--- src/rtl/memory_arbiter_if.sv ---
// Cache-side and memory-side signal bundle for memory_arbiter.
// The arbiter uses the slave view; the caches and memory model use the master view.
interface memory_arbiter_if #(
  parameter int LINE_WIDTH = 128,
  parameter int ADDR_WIDTH = 20
);
  logic                  i_miss;
  logic [ADDR_WIDTH-1:0] i_address;
  logic [LINE_WIDTH-1:0] i_fill_data;
  logic                  i_fill_valid;

  logic                  d_miss;
  logic                  d_write;
  logic [ADDR_WIDTH-1:0] d_address;
  logic [LINE_WIDTH-1:0] d_wdata;
  logic [LINE_WIDTH-1:0] d_fill_data;
  logic                  d_fill_valid;
  logic                  d_write_done;

  logic                  mem_req;
  logic                  mem_we;
  logic [ADDR_WIDTH-1:0] mem_addr;
  logic [LINE_WIDTH-1:0] mem_wdata;
  logic [LINE_WIDTH-1:0] mem_rdata;
  logic                  mem_ready;

  logic                  busy;
  logic                  grant_d;

  modport slave (
    input  i_miss, i_address, d_miss, d_write, d_address, d_wdata, mem_rdata, mem_ready,
    output i_fill_data, i_fill_valid, d_fill_data, d_fill_valid, d_write_done,
           mem_req, mem_we, mem_addr, mem_wdata, busy, grant_d
  );

  modport master (
    output i_miss, i_address, d_miss, d_write, d_address, d_wdata, mem_rdata, mem_ready,
    input  i_fill_data, i_fill_valid, d_fill_data, d_fill_valid, d_write_done,
           mem_req, mem_we, mem_addr, mem_wdata, busy, grant_d
  );
endinterface

--- src/rtl/memory_arbiter.sv ---
// Round-robin arbiter sharing one main-memory port between the I-cache and D-cache.
// One transaction at a time: IDLE (arbitrate) -> MEM (req/ready) -> RESP (one-cycle pulse).
module memory_arbiter #(
  parameter int LINE_WIDTH = 128,
  parameter int ADDR_WIDTH = 20
) (
  input  logic             clock,
  input  logic             reset,
  memory_arbiter_if.slave  bus
);
  typedef enum logic [1:0] {IDLE, MEM, RESP} state_t;

  state_t                r_state, w_state_next;
  logic                  r_last_d, w_last_d_next;
  logic                  r_owner_d, w_owner_d_next;
  logic                  r_we, w_we_next;
  logic [ADDR_WIDTH-1:0] r_addr, w_addr_next;
  logic [LINE_WIDTH-1:0] r_wdata, w_wdata_next;
  logic                  r_req, w_req_next;
  logic [LINE_WIDTH-1:0] r_i_fill, w_i_fill_next;
  logic [LINE_WIDTH-1:0] r_d_fill, w_d_fill_next;
  logic                  r_i_vld, w_i_vld_next;
  logic                  r_d_vld, w_d_vld_next;
  logic                  r_wdone, w_wdone_next;
  logic                  r_busy;

  logic w_cand_i, w_cand_d, w_pick_d;

  assign w_cand_i = bus.i_miss;
  assign w_cand_d = bus.d_write | bus.d_miss;
  // On a tie the D-cache wins unless it owned the previous transaction.
  assign w_pick_d = w_cand_d & (~w_cand_i | ~r_last_d);

  always_comb begin
    w_state_next   = r_state;
    w_last_d_next  = r_last_d;
    w_owner_d_next = r_owner_d;
    w_we_next      = r_we;
    w_addr_next    = r_addr;
    w_wdata_next   = r_wdata;
    w_req_next     = 1'b0;
    w_i_fill_next  = r_i_fill;
    w_d_fill_next  = r_d_fill;
    w_i_vld_next   = 1'b0;
    w_d_vld_next   = 1'b0;
    w_wdone_next   = 1'b0;

    case (r_state)
      IDLE: begin
        if (w_cand_i | w_cand_d) begin
          w_owner_d_next = w_pick_d;
          w_last_d_next  = w_pick_d;
          // d_write has priority over d_miss so a dirty line leaves before its replacement arrives.
          w_we_next      = w_pick_d & bus.d_write;
          w_addr_next    = w_pick_d ? bus.d_address : bus.i_address;
          w_wdata_next   = (w_pick_d & bus.d_write) ? bus.d_wdata : '0;
          w_req_next     = 1'b1;
          w_state_next   = MEM;
        end
      end
      MEM: begin
        w_req_next = 1'b1;
        if (bus.mem_ready) begin
          w_req_next   = 1'b0;
          w_state_next = RESP;
          if (!r_we) begin
            if (r_owner_d) w_d_fill_next = bus.mem_rdata;
            else           w_i_fill_next = bus.mem_rdata;
          end
          w_wdone_next = r_owner_d & r_we;
          w_d_vld_next = r_owner_d & ~r_we;
          w_i_vld_next = ~r_owner_d;
        end
      end
      RESP: begin
        w_state_next = IDLE;
      end
      default: begin
        w_state_next = IDLE;
      end
    endcase
  end

  always_ff @(posedge clock or posedge reset) begin
    if (reset) begin
      r_state   <= IDLE;
      r_last_d  <= 1'b0;
      r_owner_d <= 1'b0;
      r_we      <= 1'b0;
      r_addr    <= '0;
      r_wdata   <= '0;
      r_req     <= 1'b0;
      r_i_fill  <= '0;
      r_d_fill  <= '0;
      r_i_vld   <= 1'b0;
      r_d_vld   <= 1'b0;
      r_wdone   <= 1'b0;
      r_busy    <= 1'b0;
    end else begin
      r_state   <= w_state_next;
      r_last_d  <= w_last_d_next;
      r_owner_d <= w_owner_d_next;
      r_we      <= w_we_next;
      r_addr    <= w_addr_next;
      r_wdata   <= w_wdata_next;
      r_req     <= w_req_next;
      r_i_fill  <= w_i_fill_next;
      r_d_fill  <= w_d_fill_next;
      r_i_vld   <= w_i_vld_next;
      r_d_vld   <= w_d_vld_next;
      r_wdone   <= w_wdone_next;
      r_busy    <= (w_state_next != IDLE);
    end
  end

  assign bus.mem_req      = r_req;
  assign bus.mem_we       = r_we;
  assign bus.mem_addr     = r_addr;
  assign bus.mem_wdata    = r_wdata;
  assign bus.i_fill_data  = r_i_fill;
  assign bus.i_fill_valid = r_i_vld;
  assign bus.d_fill_data  = r_d_fill;
  assign bus.d_fill_valid = r_d_vld;
  assign bus.d_write_done = r_wdone;
  assign bus.busy         = r_busy;
  assign bus.grant_d      = r_owner_d;
endmodule

--- src/flat_wrapper.sv ---
// flat-port wrapper written by rule: the top's interface ports become plain ports
module memory_arbiter_flat 
#(
  parameter int LINE_WIDTH = 128,
  parameter int ADDR_WIDTH = 20
)
  (clock, reset, bus_i_miss, bus_i_address, bus_d_miss, bus_d_write, bus_d_address, bus_d_wdata, bus_mem_rdata, bus_mem_ready, bus_i_fill_data, bus_i_fill_valid, bus_d_fill_data, bus_d_fill_valid, bus_d_write_done, bus_mem_req, bus_mem_we, bus_mem_addr, bus_mem_wdata, bus_busy, bus_grant_d);
  memory_arbiter_if #(.LINE_WIDTH(LINE_WIDTH), .ADDR_WIDTH(ADDR_WIDTH)) bus_i ();
  input  logic clock;
  input  logic reset;
  input wire logic [$bits(bus_i.i_miss)-1:0] bus_i_miss;
  input wire logic [$bits(bus_i.i_address)-1:0] bus_i_address;
  input wire logic [$bits(bus_i.d_miss)-1:0] bus_d_miss;
  input wire logic [$bits(bus_i.d_write)-1:0] bus_d_write;
  input wire logic [$bits(bus_i.d_address)-1:0] bus_d_address;
  input wire logic [$bits(bus_i.d_wdata)-1:0] bus_d_wdata;
  input wire logic [$bits(bus_i.mem_rdata)-1:0] bus_mem_rdata;
  input wire logic [$bits(bus_i.mem_ready)-1:0] bus_mem_ready;
  output wire logic [$bits(bus_i.i_fill_data)-1:0] bus_i_fill_data;
  output wire logic [$bits(bus_i.i_fill_valid)-1:0] bus_i_fill_valid;
  output wire logic [$bits(bus_i.d_fill_data)-1:0] bus_d_fill_data;
  output wire logic [$bits(bus_i.d_fill_valid)-1:0] bus_d_fill_valid;
  output wire logic [$bits(bus_i.d_write_done)-1:0] bus_d_write_done;
  output wire logic [$bits(bus_i.mem_req)-1:0] bus_mem_req;
  output wire logic [$bits(bus_i.mem_we)-1:0] bus_mem_we;
  output wire logic [$bits(bus_i.mem_addr)-1:0] bus_mem_addr;
  output wire logic [$bits(bus_i.mem_wdata)-1:0] bus_mem_wdata;
  output wire logic [$bits(bus_i.busy)-1:0] bus_busy;
  output wire logic [$bits(bus_i.grant_d)-1:0] bus_grant_d;
  assign bus_i.i_miss = bus_i_miss;
  assign bus_i.i_address = bus_i_address;
  assign bus_i.d_miss = bus_d_miss;
  assign bus_i.d_write = bus_d_write;
  assign bus_i.d_address = bus_d_address;
  assign bus_i.d_wdata = bus_d_wdata;
  assign bus_i.mem_rdata = bus_mem_rdata;
  assign bus_i.mem_ready = bus_mem_ready;
  assign bus_i_fill_data = bus_i.i_fill_data;
  assign bus_i_fill_valid = bus_i.i_fill_valid;
  assign bus_d_fill_data = bus_i.d_fill_data;
  assign bus_d_fill_valid = bus_i.d_fill_valid;
  assign bus_d_write_done = bus_i.d_write_done;
  assign bus_mem_req = bus_i.mem_req;
  assign bus_mem_we = bus_i.mem_we;
  assign bus_mem_addr = bus_i.mem_addr;
  assign bus_mem_wdata = bus_i.mem_wdata;
  assign bus_busy = bus_i.busy;
  assign bus_grant_d = bus_i.grant_d;
  memory_arbiter #(.LINE_WIDTH(LINE_WIDTH), .ADDR_WIDTH(ADDR_WIDTH)) u_core (.clock(clock), .reset(reset), .bus(bus_i));
endmodule
--- config.mk ---
export PLATFORM = ihp-sg13g2
export DESIGN_NAME = memory_arbiter_flat
export DESIGN_NICKNAME = d
export VERILOG_FILES = /design/src/rtl/memory_arbiter_if.sv /design/src/rtl/memory_arbiter.sv /design/src/flat_wrapper.sv
export SDC_FILE = /design/constraint.sdc
export NUM_CORES = 1
export LEC_CHECK = 0
export ABC_AREA = 1
export BUFFER_PORTS_ARGS = -buffer_cell sg13g2_buf_4
export CORE_MARGIN = 25
export CORE_UTILIZATION = 37
export DETAILED_ROUTE_END_ITERATION = 6
export HOLD_SLACK_MARGIN = 0.05
export SYNTH_ARGS = -nofsm -noshare
export SYNTH_HDL_FRONTEND = slang
export SYNTH_SLANG_ARGS = --single-unit
--- constraint.sdc ---
create_clock -name clock -period 21.5 [get_ports clock]
set_input_delay 4.3 -clock clock [delete_from_list [all_inputs] [get_ports clock]]
set_output_delay 4.3 -clock clock [all_outputs]
set_load 0.03 [all_outputs]
; Word-level counts from Yosys, hierarchy flattened
; Index checks and enable logic that the tools add are counted.
[totals]
regBits = 413
in_bits = 302
elab_cells = 42
[op_classes]
n_eq_ne = 1
n_mux = 14
bitwise = 10
n_reduce_logical = 5
[op_table]
columns = op, count
row1 = 128-bit two-way mux, 1
row2 = 20-bit two-way mux, 1
row3 = 1-bit two-way mux, 8
row4 = 4-bit AND reduction, 2
row5 = 1-bit AND, 4
row6 = 2-bit two-way mux, 2
row7 = 2-bit one-hot mux with 2 select lines, 1
row8 = 1-bit NOT, 3
row9 = 1-bit bitwise OR, 3
row10 = "2-bit by 1-bit == test with 1-bit output, second input constant", 1
row11 = 2-bit logical NOT, 1
row12 = 1-bit one-hot mux with 2 select lines, 1
row13 = 2-bit AND reduction, 1
row14 = 2-bit nonzero test, 1

; Depth between registers and ports, before layout
; Gate-level depths: netlist of run 1.
[logic_depth]
ltp_word = 5
ltp_mapped = 9
ltp_nobuf = 6

; Worst setup path after synthesis of run 1
; No wires, ideal clock.
[synth_path]
kind = input to register
from = input bus_mem_ready
to = register u_core.r_d_fill[0] (netlist: u_core.bus.d_fill_data[0])
t_arrival_ns = 4.894
path_slack_ns = 16.488
path_stages = 7
cell_sequence = nand3_1 -> buf_2 -> nor2_2 -> buf_2 -> buf_4 -> nand3_1 -> nand2_1
[synth_via]
elab_chain_len = 1
[synth_lines]
columns = element, line
row1 = from (decl), flat_wrapper.sv:18  ; input wire logic [$bits(bus_i.mem_ready)-1:0] bus_mem_ready;
row2 = 4-bit AND reduction (no line), --
row3 = to (signal assigned), memory_arbiter.sv:108  ; r_d_fill <= w_d_fill_next;
row4 = to (decl), memory_arbiter.sv:21  ; logic [LINE_WIDTH-1:0] r_d_fill, w_d_fill_next;
; No other way between the ends.
; A chain may end at the register's enable or synchronous reset.

==> results of run 1 <==
critical path, delay by kind of cell:
kind	cells	cell delay [ns]
buffers and inverters	11	2.06
registers in the layout (all words and copies together), names as in the netlist:
signal,count
u_core.bus.mem_we,1
u_core.bus.d_fill_valid,1
u_core.bus.i_fill_data,128
u_core.bus.busy,1
u_core.bus.mem_wdata,128
u_core.bus.mem_addr,20
u_core.bus.d_fill_data,128
u_core.bus.d_write_done,1
u_core.bus.i_fill_valid,1
u_core.r_state,2
u_core.r_last_d,1
cell type report:
type | instances | area share [%]
Sequential cell | 412 | 44.2
Timing Repair Buffer | 974 | 26.8
Multi-Input combinational cell | 1272 | 22.1
Clock buffer | 65 | 6.46
Inverter | 31 | 0.382
Clock inverter | 1 | 0.0239
per-stage QoR:
step	total power, mW	cells
4_1_cts	3.57	2755
3_3_place_gp	2.89	2689
6_report	3.55	2755
2_1_floorplan	2.26	1854
3_5_place_dp	2.90	2689
5_1_grt	3.70	2755
metal layers:
metal	part of all wire [%]	wire (um)	track usage, %
Metal3	44	45500	17.5
Metal5	0.0068	7	0
Metal4	2.8	2870	0.426
Metal2	53	54100	27.4
synth_stat cells:
cell type | n | area, um2
nor2_2 | 2 | 21.8
buf_2 | 50 | 454
nand2_1 | 816 | 5920
inv_1 | 28 | 152
nor2_1 | 2 | 14.5
buf_4 | 32 | 464
nand2b_1 | 20 | 181
o21ai_1 | 2 | 18.1
a21oi_2 | 1 | 14.5
nand3_1 | 425 | 3860
a21oi_1 | 2 | 18.1
nor3_1 | 1 | 9.07
buf_1 | 57 | 414
dfrbpq_1 | 412 | 20200
inv_2 | 3 | 21.8
nand2_2 | 1 | 10.9
worst max path at each step:
stage	end	slack [ns]	from
final	u_core.bus.d_fill_data[73]	15.22	reset
after global routing	u_core.bus.d_fill_data[73]	15.06	reset
after CTS	u_core.bus.d_fill_data[73]	15.25	reset
after detailed placement	u_core.bus.d_fill_data[67]	14.91	reset
after global placement	u_core.bus.d_fill_data[74]	15.09	reset
after floorplan	u_core.bus.busy	10.06	reset
report_power, final:
part | switching, mW | internal, mW
Combinational | 0.745 | 0.477
Sequential | 0.143 | 1.52
Clock | 0.231 | 0.439
Total | 1.12 | 2.43
logic make-up after synthesis:
logic type / after synthesis
and+or+nand+nor: 1267
AOI/OAI and AO/OA: 5
buffers and inverters: 170
DFF: 412
==> impl_metrics.py, run 1 <==
metrics = {
    "timing": {
        "fin_skew_ns": 0.0113,
        "max_freq_mhz": 159,
        "hold_violations": 0,
        "period_share_pct": 29.2,
        "finalSetupTns_ns": 0,
        "period_minus_slack_ns": 6.28,
        "holdWs_ns": 0.285,
        "layout_setup_ws_ns": 15.22,
        "setup_viol": 0,
        "finalMaxSlewViolations": 0,
        "slew_headroom_pct": 84.4,
        "drv_fanout": 0,
        "rsz0062_at_grt": "false",
        "tightest_slew_ns": 0.391,
    },
    "synthesis": {
        "synth_comb_area_leader": "simple AND/OR/NAND/NOR gates",
        "synth_seq_cells": 412,
        "mappedNetlistArea_um2": 31800,
        "syn-num-nets": 2156,
        "synth_simple_gate_area_share_pct": 31.5,
        "synth.avg_cell_area_um2": 17.1,
        "synth-compound-area-share_pct": 0.160,
        "synthXorXnorAreaFrac_pct": 0,
        "synthDistinctLibCells": 16,
        "yosysWarnings": 1,
        "ys_seq_area_share_pct": 63.6,
        "synthCells": 1854,
        "synthMuxAreaShare_pct": 0,
    },
    "setup_path": {
        "crit_chain": "buf_4 > inv_1 > buf_1 > buf_1 > buf_1 > buf_1 > buf_1 > buf_1 > buf_1 > buf_1 > buf_1",
        "max_stage_delay_ns": 0.26,
        "r2r_start": "u_core.r_state[0]",
        "crit_path_frequent_cell": "buf_1",
        "worstSetupPathType": "in2async",
        "r2r_setup_slack_ns": 19.10,
        "cpMaxStageDelayCell": "buf_1",
        "endpoint_kind": "asynchronous set/reset pin",
        "r2r-end": "u_core.bus.mem_wdata[56]",
        "path_max_fanout": 8,
        "crit_arrival_ns": 6.37,
        "setup.worst_path.start_class": "input port",
        "critPathRequiredTime_ns": 21.60,
        "reg2reg_depth": 13,
    },
    "clock_tree": {
        "cts.clk_slew.worst_paths_ns": 0.02,
        "clk_latency_ns": 0.29,
        "cts_max_path_buffers": 3,
        "cts_hold_buf": 0,
        "cts_buffers": 61,
        "cts-htree-levels": 3,
        "cts_sinks": 412,
        "cts_tree": "done",
        "postCtsResizedCells": 0,
        "cts_root_buf": "buf_16",
        "cts_setup_buffers": 0,
    },
    "route": {
        "drtAntennaViolNets": 0,
        "drt-wirelength-per-cell_um": 37.2,
        "vias_per_cell": 5.90,
        "route.detailed.drc": 0,
        "drt-initial-drc-count": 1045,
        "drt_wl_total_um": 103000,
        "drt_pass1_iterations": 5,
        "via_count": 16200,
    },
    "global_routing": {
        "track_usage_pct": 11.1,
        "first_global_vias": 17000,
        "grt_pass1_wl_um": 144000,
        "antenna_found_initial": 0,
        "grt_max_degree": 9,
        "grt-ovfl-total": 0,
    },
    "hold_path": {
        "holdPathStages": 2,
        "min_from": "u_core.bus.i_fill_data[124]",
        "min_path_type": "reg2reg",
        "holdPathEnd": "u_core.bus.i_fill_data[124]",
    },
    "cells_and_area": {
        "final_nets": 3054,
        "area_delta_synth_final_pct": 43.7,
        "regArea_um2": 20200,
        "mostFrequentLayoutCells": "816 x nand2_1, 712 x buf_4, 425 x nand3_1",
        "finish.instance_area_um2": 45600,
        "utilization_pct": 53.6,
        "antenna_cells": 0,
        "multi_input_area_um2": 10100,
        "fill_cells": 4593,
        "drive_gt1_share_pct": 28.5,
        "mostFrequentLayoutCell": "nand2_1",
    },
    "placed_design": {
        "place.gp.congestion": 0.612,
        "dpl_cell_area_um2": 42700,
        "place_hpwl_um": 87400,
        "post-place-ws_ns": 14.91,
        "port_buffers": 712,
    },
    "die": {
        "initial_core_util_pct": 37.3,
        "io_pins": 713,
        "die_area_um2": 118000,
        "nWellTaps": 0,
        "coreArea_um2": 85100,
        "die_x_um": 343,
        "die_height_um": 343,
        "row_count": 77,
    },
    "pwr": {
        "pwr_density_cell_nw_per_um2": 77.9,
        "worst_ir_drop_vdd_mv": 1.65,
        "p_leak_nw": 2860,
    },
    "flow_run": {
        "drv_cap": 0,
    },
    "status": {
        "outcome": "completed",
    },
}
No activity file was read; power rests on OpenSTA's default activity.
==> inputs of run 2 (changes only) <==
- PLACE_DENSITY: default -> 0.66
- clock period: 21.5 -> 5.14 ns (I/O delays scaled with it)
==> run 2 against run 1 <==
Effect of this change: critical path depth did not move; die area unchanged; final cell count up 0.18%; highest routed layer unchanged.
==> impl_metrics.py, run 2 (synthesis gave the netlist of run 1 again) <==
metrics = {
    "pwr": {
        "pwr_density_cell_nw_per_um2": 325,
        "p_leak_nw": 2860,
        "power.total_mw": 14.8,
        "worst_ir_drop_vdd_mv": 18.2,
    },
    "cells_and_area": {
        "mostFrequentLayoutCell": "nand2_1",
        "regArea_um2": 20200,
        "fill_cells": 4612,
        "drive_gt1_share_pct": 28.5,
        "antenna_cells": 0,
        "multi_input_area_um2": 10100,
        "area_delta_synth_final_pct": 43.8,
        "mostFrequentLayoutCells": "816 x nand2_1, 712 x buf_4, 425 x nand3_1",
        "final_nets": 3059,
    },
    "global_routing": {
        "grt-ovfl-total": 0,
        "grt_max_degree": 9,
        "grt_pass1_wl_um": 142000,
        "antenna_found_initial": 0,
        "track_usage_pct": 10.9,
        "first_global_vias": 16900,
    },
    "setup_path": {
        "r2r_start": "u_core.r_state[0]",
        "critPathRequiredTime_ns": 5.31,
        "crit_chain": "buf_4 > nand3_1 > nor2_2 > buf_1 > buf_1 > buf_1 > buf_1 > buf_1 > buf_1 > nand3_1 > nand2_1",
        "endpoint_kind": "flip-flop",
        "crit_start": "bus_mem_ready",
        "worstSetupPathType": "in2reg",
        "cpMaxStageDelayCell": "nor2_2",
        "crit_path_frequent_cell": "buf_1",
        "crit_arrival_ns": 2.96,
        "path_max_fanout": 8,
        "max_stage_delay_ns": 0.25,
        "setup.worst_path.start_class": "input port",
    },
    "route": {
        "drt-initial-drc-count": 995,
        "drt-wirelength-per-cell_um": 36.6,
        "drtAntennaViolNets": 0,
        "drt_pass1_iterations": 4,
        "vias_per_cell": 5.88,
        "metal3RoutedLength_um": 45400,
        "wl_metal4_um": 2550,
        "wl_metal2_um": 53100,
        "via_count": 16200,
        "route.detailed.drc": 0,
        "drt_wl_total_um": 101000,
    },
    "timing": {
        "period_share_pct": 54.3,
        "max_freq_mhz": 358,
        "drv_fanout": 0,
        "rsz0062_at_grt": "false",
        "tightest_slew_ns": 0.417,
        "hold_violations": 0,
        "finalMaxSlewViolations": 0,
        "slew_headroom_pct": 83.4,
        "setup_viol": 0,
        "holdWs_ns": 0.286,
        "period_minus_slack_ns": 2.79,
        "fin_skew_ns": 0.00876,
        "finalSetupTns_ns": 0,
    },
    "clock_tree": {
        "cts_tree": "done",
        "cts_setup_buffers": 0,
        "cts_root_buf": "buf_16",
        "cts_max_path_buffers": 3,
        "cts-htree-levels": 3,
        "clk_latency_ns": 0.29,
        "cts_buffers": 61,
        "cts_hold_buf": 0,
        "cts_sinks": 412,
        "postCtsResizedCells": 0,
        "cts.clk_slew.worst_paths_ns": 0.02,
    },
    "die": {
        "coreArea_um2": 85100,
        "row_count": 77,
        "io_pins": 713,
        "nWellTaps": 0,
        "initial_core_util_pct": 37.3,
        "die_height_um": 343,
        "die_area_um2": 118000,
        "die_x_um": 343,
    },
    "hold_path": {
        "min_from": "u_core.bus.d_fill_data[15]",
        "min_path_type": "reg2reg",
    },
    "placed_design": {
        "place_hpwl_um": 85800,
        "place.gp.congestion": 0.616,
        "port_buffers": 712,
    },
    "flow_run": {
        "drv_cap": 0,
    },
    "status": {
        "outcome": "completed",
    },
}
[run 2: worst paths after layout]
path | endpoint | slack [ns] | depth (start not counted)
worst max-delay path | u_core.bus.d_fill_data[80] | 2.35 | 11
worst min-delay path | u_core.bus.d_fill_data[15] | 0.29 | 2
worst max register to register | u_core.bus.mem_wdata[52] | 2.92 | 12
worst min register to register | u_core.bus.d_fill_data[15] | 0.29 | 2
max in group asynchronous | u_core.bus.d_fill_data[57] | 2.77 | 7
min in group asynchronous | u_core.bus.mem_wdata[90] | 1.04 | 2
[run 2: critical path: cells and delay by family]
kind          cells  cell delay, ns
buf+inv           7            1.31
simple gates      4            0.61
[run 2: final cells by class]
| type | instances | area share [%] |
|---|---|---|
| Clock inverter | 1 | 0.0238 |
| Clock buffer | 65 | 6.46 |
| Inverter | 31 | 0.385 |
| Sequential cell | 412 | 44.2 |
| Multi-Input combinational cell | 1272 | 22.0 |
| Timing Repair Buffer | 979 | 26.9 |
[run 2: metrics by stage]
step	cell area (um2)	util, %	instances	worst slack (ns)
3_5_place_dp	42700	50.2	2694	2.00
4_1_cts	45700	53.7	2760	2.36
3_3_place_gp	42700	50.2	2694	2.14
2_1_floorplan	31800	-	1854	0.414
6_report	45700	53.7	2760	2.35
5_1_grt	45700	53.7	2760	2.15
[run 2: per-layer routing]
metal,share of wire (%),GRT usage (%),vias to the layer above
Metal1,-,-,8110
Metal2,53,26.9,7774
Metal3,45,17.4,330
Metal4,2.5,0.209,2
Metal5,0.017,0,-
[run 2: power by group]
part	internal [mW]	switching [mW]
clock	1.84	0.960
combinational	2.00	3.12
sequential	6.34	0.572
total	10.2	4.66
==> inputs of run 3 (changes only) <==
- PLACE_DENSITY: 0.66 -> default
- clock period: 5.14 -> 2.71 ns (I/O delays scaled with it)
==> run 3 against run 2 <==
Effect of this change: sequential power is 91% higher; clock power rose by 89%; worst hold slack barely moved; non-clock buffer count up 10; die area stayed put; via count is 0.75% higher; final cell count rose by 0.36%; design area rose by 0.27%; sequential cell count unchanged; core utilization increased by 0.15 points; first-iteration DRC count up 10%; highest routed layer unchanged.
==> impl_metrics.py, run 3 (synthesis gave the netlist of run 1 again) <==
metrics = {
    "status": {
        "outcome": "completed",
    },
    "pwr": {
        "p_leak_nw": 2840,
        "p_int_mw": 19.3,
        "combPwrFrac_pct": 34.7,
        "worst_ir_drop_vdd_mv": 15.2,
        "p_clk_share_pct": 18.7,
        "pwr_density_cell_nw_per_um2": 618,
        "p_seq_share_pct": 46.5,
        "switching_power_mw": 8.94,
        "p_sw_share_pct": 31.6,
    },
    "die": {
        "coreArea_um2": 85100,
        "initial_core_util_pct": 37.3,
        "die_height_um": 343,
        "io_pins": 713,
        "die_x_um": 343,
        "nWellTaps": 0,
        "die_area_um2": 118000,
        "row_count": 77,
    },
    "global_routing": {
        "track_usage_pct": 11.2,
        "grt_pass1_wl_um": 145000,
        "antenna_found_initial": 0,
        "first_global_vias": 17100,
        "grt_max_degree": 9,
        "grt-ovfl-total": 0,
    },
    "timing": {
        "holdWs_ns": 0.285,
        "period_minus_slack_ns": 1.80,
        "period_share_pct": 66.6,
        "drv_fanout": 0,
        "finalSetupTns_ns": 0,
        "finalMaxSlewViolations": 0,
        "slew_headroom_pct": 88.3,
        "max_freq_mhz": 554,
        "rsz0062_at_grt": "false",
        "hold_violations": 0,
        "tightest_slew_ns": 0.293,
        "setup_viol": 0,
        "fin_skew_ns": 0.00556,
    },
    "clock_tree": {
        "clk_latency_ns": 0.29,
        "cts_max_path_buffers": 3,
        "cts_hold_buf": 0,
        "cts_tree": "done",
        "postCtsResizedCells": 0,
        "cts_root_buf": "buf_16",
        "cts_sinks": 412,
        "cts_setup_buffers": 0,
        "cts.clk_slew.worst_paths_ns": 0.02,
        "cts_buffers": 61,
        "cts-htree-levels": 3,
    },
    "route": {
        "route.detailed.drc": 0,
        "drt_wl_total_um": 104000,
        "drt-wirelength-per-cell_um": 37.6,
        "drt_pass1_iterations": 4,
        "drtAntennaViolNets": 0,
        "vias_per_cell": 5.90,
        "via_count": 16300,
        "drt-initial-drc-count": 1099,
    },
    "setup_path": {
        "path_max_fanout": 8,
        "setup.worst_path.start_class": "input port",
        "critPathRequiredTime_ns": 2.87,
        "worstSetupPathType": "in2reg",
        "endpoint_kind": "flip-flop",
        "crit_arrival_ns": 1.97,
    },
    "cells_and_area": {
        "mostFrequentLayoutCells": "816 x nand2_1, 713 x buf_4, 425 x nand3_1",
        "mostFrequentLayoutCell": "nand2_1",
        "antenna_cells": 0,
        "area_delta_synth_final_pct": 44.2,
        "drive_gt1_share_pct": 29.0,
        "final_nets": 3069,
        "finish.instance_area_um2": 45800,
        "instances_no_fill": 2770,
    },
    "placed_design": {
        "port_buffers": 712,
        "placed_cells": 2704,
        "place.gp.congestion": 0.615,
        "place_hpwl_um": 88300,
        "dpl_cell_area_um2": 42800,
    },
    "flow_run": {
        "drv_cap": 0,
    },
    "hold_path": {
        "min_path_type": "reg2reg",
    },
}
run 3: power groups by stage:
stage,combinational [mW],sequential (mW),clock [mW]
6_report,9.82,13.2,5.30
5_1_grt,10.5,13.4,5.54
4_1_cts,9.90,13.2,5.33
3_5_place_dp,9.89,13.2,0
3_3_place_gp,9.79,13.1,0
2_1_floorplan,2.46,15.3,0
run 3: worst paths after layout:
check                      slack (ns)                    endpoint                  startpoint  depth (start not counted)
setup / recovery                 0.91  u_core.bus.i_fill_data[62]               bus_mem_ready                          9
hold / removal                   0.29  u_core.bus.i_fill_data[28]  u_core.bus.i_fill_data[28]                          2
setup reg to reg                 1.00  u_core.bus.i_fill_data[62]           u_core.r_state[0]                          8
hold reg to reg                  0.29  u_core.bus.i_fill_data[28]  u_core.bus.i_fill_data[28]                          2
max in group asynchronous        1.40  u_core.bus.i_fill_data[76]                       reset                          6
min in group asynchronous        0.58  u_core.bus.i_fill_data[89]                       reset                          3
run 3: cell type report:
| class | instances | area, um2 |
|---|---|---|
| clock inverter | 1 | 10.9 |
| inverter | 31 | 180 |
| clock buffer | 65 | 2950 |
| fill | 4671 | 39300 |
| sequential | 412 | 20200 |
| timing repair buffer | 989 | 12400 |
| multi-input combinational | 1272 | 10100 |
run 3: critical path: stages:
cell and delay, ns:
buf_4 0.07, nand3_1 0.20, nor2_2 0.24, buf_1 0.17, buf_1 0.20, buf_1 0.19, buf_1 0.18, nand3_1 0.11
nand2_1 0.06
run 3: metal layers:
layer	part of all wire, %	track usage (%)	wire length, um	vias to the layer above
Metal4	2.5	0	2580	8
Metal3	45	18.1	46900	338
Metal5	0.0086	0	9	-
Metal1	-	-	-	8135
Metal2	52	27.7	54600	7856
run 3: per-stage QoR:
stage | setup slack (ns) | util (%) | power [mW]
finish | 0.905 | 53.8 | 28.3
floorplan | 0.183 | - | 17.8
global placement | 0.649 | 50.3 | 22.9
detailed placement | 0.536 | 50.3 | 23.1
global route | 0.778 | 53.8 | 29.4
CTS | 0.888 | 53.8 | 28.4
